===== src/rtl/fetch_stage.sv =====
`default_nettype none
// ============================================================================
// Module      : fetch_stage
// Description : Instruction-fetch stage. Holds the PC, selects the next PC,
//               reads imem and loads the IF/ID register; counts fetches/flushes.
// Revision    : 1.0 - initial release
// ============================================================================
module fetch_stage #(
  parameter int                 PC_W     = 32,
  parameter int                 INSTR_W  = 32,
  parameter int                 PC_STEP  = 4,
  parameter logic [PC_W-1:0]    RESET_PC = '0,
  parameter logic [INSTR_W-1:0] NOP      = '0,
  parameter int                 CNT_W    = 32
) (
  input  logic               clk,
  input  logic               reset,
  input  logic               stall,
  input  logic [1:0]         pc_src,
  input  logic               kill,
  input  logic [PC_W-1:0]    branch_target,
  input  logic [PC_W-1:0]    jr_target,
  input  logic [PC_W-1:0]    jump_target,
  input  logic               halt_req,
  output logic [PC_W-1:0]    imem_addr,
  input  logic [INSTR_W-1:0] imem_rdata,
  output logic [PC_W-1:0]    pc,
  output logic [INSTR_W-1:0] ifid_instr,
  output logic [PC_W-1:0]    ifid_pc,
  output logic [PC_W-1:0]    ifid_pc_next,
  output logic               ifid_valid,
  output logic               halted,
  output logic [CNT_W-1:0]   fetch_count,
  output logic [CNT_W-1:0]   kill_count
);

  localparam logic [1:0] ST_BOOT   = 2'd0;
  localparam logic [1:0] ST_RUN    = 2'd1;
  localparam logic [1:0] ST_HALTED = 2'd2;

  logic [1:0]         r_state;
  logic [PC_W-1:0]    r_pc;
  logic [INSTR_W-1:0] r_ifid_instr;
  logic [PC_W-1:0]    r_ifid_pc;
  logic [PC_W-1:0]    r_ifid_pc_next;
  logic               r_ifid_valid;
  logic [CNT_W-1:0]   r_fetch_count;
  logic [CNT_W-1:0]   r_kill_count;

  logic [PC_W-1:0]    w_pc_inc;
  logic [PC_W-1:0]    w_target;

  // Increment wraps modulo 2^PC_W by construction.
  assign w_pc_inc = r_pc + PC_W'(PC_STEP);

  always_comb begin
    w_target = w_pc_inc;
    case (pc_src)
      2'b01:   w_target = branch_target;
      2'b10:   w_target = jr_target;
      2'b11:   w_target = jump_target;
      default: w_target = w_pc_inc;
    endcase
  end

  always_ff @(posedge clk) begin
    if (reset) begin
      r_state        <= ST_BOOT;
      r_pc           <= RESET_PC;
      r_ifid_instr   <= NOP;
      r_ifid_pc      <= '0;
      r_ifid_pc_next <= '0;
      r_ifid_valid   <= 1'b0;
      r_fetch_count  <= '0;
      r_kill_count   <= '0;
    end else begin
      case (r_state)
        ST_BOOT: r_state <= ST_RUN;
        ST_RUN: begin
          // Kill outranks halt: a HALT seen on the wrong path must not stop fetch.
          if (kill) begin
            r_pc         <= w_target;
            r_ifid_instr <= NOP;
            r_ifid_valid <= 1'b0;
            if (r_kill_count != '1) r_kill_count <= r_kill_count + 1'b1;
          end else if (halt_req) begin
            r_state      <= ST_HALTED;
            r_ifid_instr <= NOP;
            r_ifid_valid <= 1'b0;
          end else if (!stall) begin
            r_ifid_instr   <= imem_rdata;
            r_ifid_pc      <= r_pc;
            r_ifid_pc_next <= w_pc_inc;
            r_ifid_valid   <= 1'b1;
            r_pc           <= w_target;
            if (r_fetch_count != '1) r_fetch_count <= r_fetch_count + 1'b1;
          end
        end
        default: r_state <= r_state;
      endcase
    end
  end

  assign imem_addr    = r_pc;
  assign pc           = r_pc;
  assign ifid_instr   = r_ifid_instr;
  assign ifid_pc      = r_ifid_pc;
  assign ifid_pc_next = r_ifid_pc_next;
  assign ifid_valid   = r_ifid_valid;
  assign halted       = (r_state == ST_HALTED);
  assign fetch_count  = r_fetch_count;
  assign kill_count   = r_kill_count;

endmodule
`default_nettype wire

===== config.mk =====
export PLATFORM = ihp-sg13g2
export DESIGN_NAME = fetch_stage
export DESIGN_NICKNAME = d
export VERILOG_FILES = /design/src/rtl/fetch_stage.sv
export SDC_FILE = /design/constraint.sdc
export NUM_CORES = 1
export LEC_CHECK = 0
export BUFFER_PORTS_ARGS = -buffer_cell sg13g2_buf_2
export CORE_MARGIN = 22
export CORE_UTILIZATION = 30
export CTS_CLUSTER_SIZE = 4
export DETAILED_ROUTE_END_ITERATION = 7
export PLACE_DENSITY = 0.53
export SYNTH_ARGS = -nofsm -noshare
export SYNTH_HDL_FRONTEND = slang
export SYNTH_SLANG_ARGS = --single-unit

===== constraint.sdc =====
create_clock -name clk -period 1.35 [get_ports clk]
set_input_delay 0.27 -clock clk [delete_from_list [all_inputs] [get_ports clk]]
set_output_delay 0.27 -clock clk [all_outputs]
set_load 0.1 [all_outputs]

==> summary by stage, run 1 <==
Synth
Summing the areas of all and, or, nand and nor instances in the mapped netlist gives 22.3% of the synthesized area. After synthesis, the netlist uses 33 different library cells. The area fraction in compound gates after synthesis is 13.8%. Averaged over all synthesized cells, the footprint is 16.0 um2. The most frequently used flop master after synthesis is sg13g2_dfrbpq_1. Synthesis handed over a netlist of 1248 instances.

Summing the areas of all xor and xnor instances in the mapped netlist gives 2.18% of the synthesized area. For this run, the number of Yosys warnings is 1. Counting flops and latches in the post-synthesis netlist gives 193. Of the post-synthesis cell area, the part taken by muxes is 6.33%. The share of the Yosys chip area taken by registers is 47.4%. The mapped netlist covers 20000 um2. The largest family of logic cells by synthesized area is simple AND/OR/NAND/NOR gates.

Clock network
The number of buffers created by CTS is 49. For the worst-skew pair, the clock arrives at the later sink with an insertion delay of about 0.4 ns. The number of hold buffers added after CTS is 0. The CTS tree is done. The H-tree depth is 5. The maximum clock insertion buffer count is 3. The tree is rooted in a sg13g2_buf_8. CTS saw between 150 and 200 sinks. After clock tree synthesis, the clock-pin slew on the worst setup and hold paths is 0.03 ns.

Floorplan
The initialized floorplan defines 68 standard-cell rows. The die is 302 um tall. The die outline width is 302 um.

The effective utilization at floorplan is 30.1%. The full die area is 91100 um2. The area of the core is 66300 um2.

The number of tapcells is 0. The number of top-level pins is 361.

Power
In this run the power spent charging and discharging nets is 3070 uW. The power share of the combinational group is 11.3%. Of the total power, the share spent switching nets is 20.3%. For this design the static power due to leakage is 2.53 uW. The cell-internal power is 12000 uW. The clock network is responsible for 35.9% of the overall power. The power density over cell area is 535 nW/um2.

Sequential cells burn 52.7% of the power. The worst-case vdd ir drop is approximately 0.0060 V.

Finish
Compared with the post-synthesis result, the final layout area differs by 41.7%. At the end of the flow, the number of nets in the layout was 2121. Leaving out fill and tap cells, the most frequent cell in the layout is sg13g2_buf_2. In the layout the commonest cells are sg13g2_buf_2, sg13g2_buf_1, sg13g2_tiehi.

0 antenna diodes ended up in the layout. The post-route netlist has between 30% and 40% of its cells at a drive strength greater than 1.

STA
In the post-route analysis, the smallest setup slack over all paths is just under 0.02 ns. The total of endpoints with negative setup slack in the final report is 0. The final-report hold violation count is 0.

The slew of the pin with the lowest slew margin is roughly 0.27 ns. Setup repair after global routing could not meet its margin everywhere. The maximum frequency from static timing analysis is 752 MHz.

In this run the tightest slew margin relative to its limit is 89.4%. The max-slew violation total from the final report is 0. The maximum clock skew at final layout is roughly 0.008 ns. The max-fanout violation count is 1. The setup TNS is 0 ns. The shortest period the worst path allows is 1.33 ns. After layout, the worst path uses ~99% of the clock period.

Placed design
After legalization and detailed placement, the total HPWL measured 47400 um. The global placement routability congestion is 0.578. The count of buffers from port buffering is 360. Timing analysis after detailed placement gives a worst setup slack of -0.145 ns.

Worst hold path
The origin of the worst min-delay path is imem_rdata[31]. The worst hold path terminates at ifid_instr[31]. The path type of the worst min-delay path is in -> reg.

The depth of the worst hold-timing path is 3.

Status
The checks that failed: fanout limit. The run finished, with violations left.

GRT
The initial antenna violation count is 0. For this run, the total global-route usage over all layers was measured as just over 8%. The number of global-route vias before repair is around 11000. Entering global routing, the biggest net connects 17 pins. The total overflow left after global routing is 0. The first global-routing pass estimated 83700 um of wire.

Routing
The average wire length per cell after detail routing is 29.0 um. The count of unresolved DRC violations after routing is 0. The count of nets left with antenna violations once routing finished came out at 0. The final layout contains routed wiring with a total length of 57700 um. The total vias in the final route is 10800.

After detailed routing, the number of vias per cell comes to 5.40. For this block, the initial DRC count from the detailed router was 391. The number of detailed-route iterations in the first pass is 4.

Worst setup path
The logic depth of the worst setup path including buffers is 6. The worst setup path category is reg -> reg. The critical path startpoint is kill_count[13]. The start of the worst register-to-register path is kill_count[13]. The largest individual stage delay along the critical path comes from the cell sg13g2_or4_1. The data required time at the worst endpoint is approximately 1.6 ns. The critical-path maximum fanout is 5.

The biggest cell delay along the critical path is approximately 0.3 ns. The setup check on the worst reg-to-reg path leaves a slack of 0.02 ns. At the worst endpoint, the arrival time is 1.59 ns. STA classifies the critical path startpoint as a flip-flop. In this design, the largest share of critical-path delay is due to simple AND/OR/NAND/NOR gates. Walking the worst path, the cells encountered are buf_8, and3_1, nand4_1, or4_1, or4_1, a21oi_2.

The terminus of the critical flop-to-flop path is kill_count[30]. Measured in cells, the most critical reg-to-reg path has a length of 6. The number of buffers and inverters on the critical path is 1.

The worst setup path is captured at a flip-flop. In this design, the critical path's most frequently occurring cell is sg13g2_or4_1.

Run
The max-cap check violation count is 0.
==> worst min-delay path, delay by kind of cell <==
kind | cells | cell delay, ns
compound gates | 1 | 0.07
buf+inv | 1 | 0.06
simple gates | 1 | 0.04
==> cells by family (layout without fill, tap and decap cells) <==
group,count (synthesis),in the layout
simple gates,490,490
flops,193,193
other cells,1,193
buf+inv,193,745
compound gates,278,278
xor+xnor,30,30
mux,63,63
==> stage by stage <==
step / hold WS, ns / utilization [%] / total power (uW) / instances / instance area [um2]
global route: 0.0449 / 42.7 / 15600 / 1992 / 28300
finish: 0.0838 / 42.7 / 15100 / 1992 / 28300
CTS: 0.0315 / 41.8 / 15200 / 1964 / 27700
detailed placement: 0.289 / 39.3 / 9700 / 1907 / 26000
floorplan: 0.290 / - / 9180 / 1440 / 21800
global placement: 0.285 / 39.3 / 9690 / 1907 / 26000
==> worst max-delay path by stage <==
stage / slack, ns / end
global route: -0.07 / fetch_count[10]
floorplan: -0.13 / fetch_count[14]
CTS: -0.03 / imem_addr[2]
detailed placement: -0.14 / fetch_count[14]
global placement: -0.10 / fetch_count[14]
finish: 0.02 / kill_count[30]
==> per-layer routing <==
layer	vias up	routed length, um	global-route usage [%]
Metal5	-	0	0
Metal4	0	740	0.0856
Metal3	104	25900	13.3
Metal2	4876	31000	19.7
Metal1	5773	-	-
==> cells in the mapped netlist, types with 21 or more instances <==
library cell / count / area share [%]
sg13g2_a21o_1: 25 / 1.6
sg13g2_a21oi_1: 120 / 5.5
sg13g2_a22oi_1: 59 / 3.2
sg13g2_buf_1: 133 / 4.8
sg13g2_buf_2: 21 / 0.95
sg13g2_dfrbpq_1: 193 / 47
sg13g2_inv_1: 25 / 0.68
sg13g2_mux2_1: 57 / 5.2
sg13g2_nand2_1: 106 / 3.9
sg13g2_nand3_1: 48 / 2.2
sg13g2_nand4_1: 24 / 1.3
sg13g2_nor2_1: 126 / 4.6
sg13g2_nor2b_1: 31 / 1.4
sg13g2_nor3_1: 47 / 2.1
sg13g2_o21ai_1: 66 / 3.0
==> state kept, by name, indices dropped and copies added, names as in the netlist <==
signal and count:
ifid_pc 32, imem_addr 32, ifid_instr 32, fetch_count 32, kill_count 32, ifid_valid 1
ifid_pc_next 30, r_state 2
==> final cells by class <==
class / count / area, um2
Tie cell: 193 / 1400
Timing Repair Buffer: 663 / 6480
Sequential cell: 193 / 9610
Fill cell: 4160 / 38000
Clock buffer: 56 / 1550
Clock inverter: 1 / 5.44
Inverter: 25 / 136
Multi-Input combinational cell: 861 / 9090
==> what timing repair did <==
item | in CTS | in global routing
gates resized for setup | 16 | 70
gates cloned | 0 | 0
setup endpoints to repair | 16 | 112
pin swaps | 1 | 35
endpoints found under the hold margin | 0 | 0
setup buffers | 0 | 29
==> power by group through the flow <==
stage,logic [uW],clock network [uW],registers (uW)
6_report,1710,5430,7970
5_1_grt,1830,5770,7980
4_1_cts,1680,5540,7970
3_5_place_dp,1660,0,8050
3_3_place_gp,1650,0,8040
2_1_floorplan,786,0,8390
(Power assumes the default switching activity.)
==> run 2: changes to the inputs <==
--- a/config.mk
+++ b/config.mk
@@ -10,6 +10,7 @@
 export CORE_UTILIZATION = 30
 export CTS_CLUSTER_SIZE = 4
 export DETAILED_ROUTE_END_ITERATION = 7
+export MAX_ROUTING_LAYER = Metal4
 export PLACE_DENSITY = 0.53
 export SYNTH_ARGS = -nofsm -noshare
 export SYNTH_HDL_FRONTEND = slang
==> summary by stage, run 2 (synthesis gave the netlist of run 1 again) <==
Status
Status: finished, violations left (unchanged). Violated checks: fanout limit (unchanged).

Worst setup path
The worst setup path category is reg -> reg (unchanged). The launching element type of the critical path is a flip-flop (unchanged). The start of the worst register-to-register path is kill_count[16] (was kill_count[13]). The data required time at the worst endpoint is 1.62 ns (was 1.61 ns). The worst path arrival time came to 1.57 ns (was 1.59 ns). The category of the worst setup path capture point is a flip-flop (unchanged).

The critical-path maximum fanout was 6 (was 5). The depth of the most critical reg-to-reg path is 6 (unchanged). The terminus of the critical flop-to-flop path is kill_count[30] (unchanged). The reg-to-reg setup timing slack is 0.04 ns (was 0.02 ns).

Routing
The post-route antenna net violation count came to 0 (unchanged). The total vias in the final route is 10800 (about the same). The number of detailed-route iterations in the first pass is 4 (unchanged). The via density per instance is 5.43 (was 5.40). The count of unresolved DRC violations after routing is 0 (unchanged). The DRC marker count from the first detailed-route iteration is 380 (was 391). The average wire length per cell after detail routing is 28.9 um (was 29.0 um). The aggregate routed wire length is 57600 um (was 57700 um).

Clock network
The total clock sinks is 193 (unchanged). The number of hold buffers added after CTS was 0 (unchanged). The root buffer cell is sg13g2_buf_8 (unchanged). The CTS clock-pin slew for the worst setup and hold paths is 0.03 ns (about the same).

The H-tree depth is 5 (unchanged). The clock latency reported for the late side of the worst-skew pair is 0.39 ns (about the same). The CTS tree is done (unchanged). The maximum clock insertion buffer count came to 3 (unchanged). The number of buffers created by CTS is 49 (unchanged).

STA
The least setup slack across all paths after layout came to 0.0430 ns (was 0.0198 ns). The final-layout worst hold slack came to 0.0808 ns (was 0.0838 ns). The shortest period the worst path allows is 1.31 ns (was 1.33 ns).

The maximum clock skew at final layout is 0.00738 ns (was 0.00816 ns). Unrepaired setup endpoints after global routing: yes (unchanged). The maximum frequency from static timing analysis came to 765 MHz (was 752 MHz).

The max-fanout violation count is 1 (unchanged). The setup TNS came to 0 ns (unchanged). The slew of the pin with the lowest slew margin is 0.269 ns (was 0.266 ns). The total of endpoints with negative setup slack in the final report is 0 (unchanged). The max-slew violation total from the final report is 0 (unchanged). The relative max-transition margin came to 89.3% (was 89.4%). The final worst-path cycle share is 96.8% (was 98.5%). The final-report hold violation count is 0 (unchanged).

Finish
The number of nets in the layout is 2120 (was 2121). The number of inserted diodes is 0 (unchanged). Commonest cells after routing, fill and taps aside: sg13g2_buf_2, sg13g2_buf_1, sg13g2_tiehi (unchanged). The layout-stage area growth over the synthesis result came to 41.6% (was 41.7%). The ratio of cells with drive above 1 in the final layout is 31.7% (was 31.9%). The layout filler cell count came to 4163 (was 4160).

The most common cell after layout, fill and taps aside is sg13g2_buf_2 (unchanged).

Floorplan
The area of the core came to 66300 um2 (unchanged). The height of the chip is 302 um (unchanged). The number of rows in the core area is 68 (unchanged).

The die outline width came to 302 um (unchanged). The effective utilization at floorplan is 30.1% (unchanged). The full die area is 91100 um2 (unchanged). The number of tapcells is 0 (unchanged).

The number of top-level pins is 361 (unchanged).

Placed design
The HPWL reported at the end of detailed placement was 47400 um (unchanged). The count of buffers from port buffering was 360 (unchanged). The global placement routability congestion is 0.723 (was 0.578). The worst setup timing slack at the placement stage was -0.145 ns (unchanged).

Run
The max-cap check violation count is 0 (unchanged).

Worst hold path
The path type of the worst min-delay path was in -> reg (unchanged). The origin of the worst min-delay path is imem_rdata[28] (was imem_rdata[31]). The depth of the worst hold-timing path is 3 (unchanged). The endpoint of the worst hold path is ifid_instr[28] (was ifid_instr[31]).

GRT
The global-route usage over all layers is 11.2% (was 8.12%). The first-pass GRT wire length is 83800 um (was 83700 um). The number of global-route vias before repair is 11600 (was 11500). The largest net degree at the start of global routing is 17 (unchanged). The leftover overflow at the end of global routing was 0 (unchanged). The initial antenna violation count is 0 (unchanged).

Power
The power after layout was 15100 uW (about the same). The leakage power summed over all cells is 2.53 uW (about the same). The power share of the combinational group came to 11.3% (about the same). The power density over cell area is 535 nW/um2 (about the same).

The clock network fraction of total power is 35.9% (about the same). The sequential fraction of design power is 52.7% (about the same). The switching power total is 3080 uW (was 3070 uW). The cell-internal power is 12000 uW (about the same). The worst-case vdd ir drop is 0.00603 V (was 0.00600 V).

The switching share of power is 20.4% (was 20.3%).
run 2: cell count changes in the layout (fill, tap and decap cells not counted), sizes merged:
cell,previous run,this run
buf,719,718
run 2: how the worst max path moves through the flow:
| stage | to | cells after the start | startpoint | slack [ns] |
|---|---|---|---|---|
| after floorplan | fetch_count[14] | 8 | fetch_count[0] | -0.13 |
| after global placement | fetch_count[14] | 7 | kill | -0.10 |
| after detailed placement | fetch_count[14] | 7 | kill | -0.14 |
| after CTS | imem_addr[2] | 2 | imem_addr[2] | -0.03 |
| after global routing | fetch_count[10] | 6 | fetch_count[21] | -0.07 |
| final | kill_count[30] | 6 | kill_count[16] | 0.04 |
run 2: power groups by stage:
stage	Clock (uW)	Sequential, uW	Combinational [uW]
finish	5430	7970	1710
floorplan	0	8390	786
CTS	5540	7970	1680
global placement	0	8040	1650
global route	5780	7980	1830
detailed placement	0	8050	1660
run 2: per-layer routing:
layer	track usage, %	wire, um	up-vias	share of wire [%]
Metal4	0.0856	900	0	1.6
Metal2	19.6	30800	4903	53
Metal5	-	0	-	0
Metal1	-	-	5780	-
Metal3	13.4	25900	125	45
run 2: critical path: stages, from the launching register on:
cell	delay [ns]
sg13g2_dfrbpq_2	0.20
sg13g2_buf_8	0.08
sg13g2_and4_1	0.14
sg13g2_nand4_1	0.17
sg13g2_or4_1	0.30
sg13g2_or4_1	0.24
sg13g2_a21oi_2	0.06
run 2: area by class of cell:
type	count	area, um2	area share (%)
flip-flops and latches	193	9610	34.0
multi-input cells	861	9070	32.1
repair buffers	662	6460	22.9
clock buffers	56	1550	5.51
tie cells	193	1400	4.96
inverters	25	136	0.482
clock inverters	1	5.44	0.0193
run 2: timing repair:
| item | CTS | global route |
|---|---|---|
| pin swaps | 1 | 35 |
| setup buffers | 0 | 28 |
| resized for setup | 16 | 66 |
| endpoints found under the setup margin | 16 | 112 |
run 2: through the flow:
stage | instance area (um2) | utilization (%) | std cells
global route | 28200 | 42.6 | 1991
finish | 28200 | 42.6 | 1991
global placement | 26000 | 39.3 | 1907
floorplan | 21800 | - | 1440
CTS | 27700 | 41.8 | 1964
detailed placement | 26000 | 39.3 | 1907
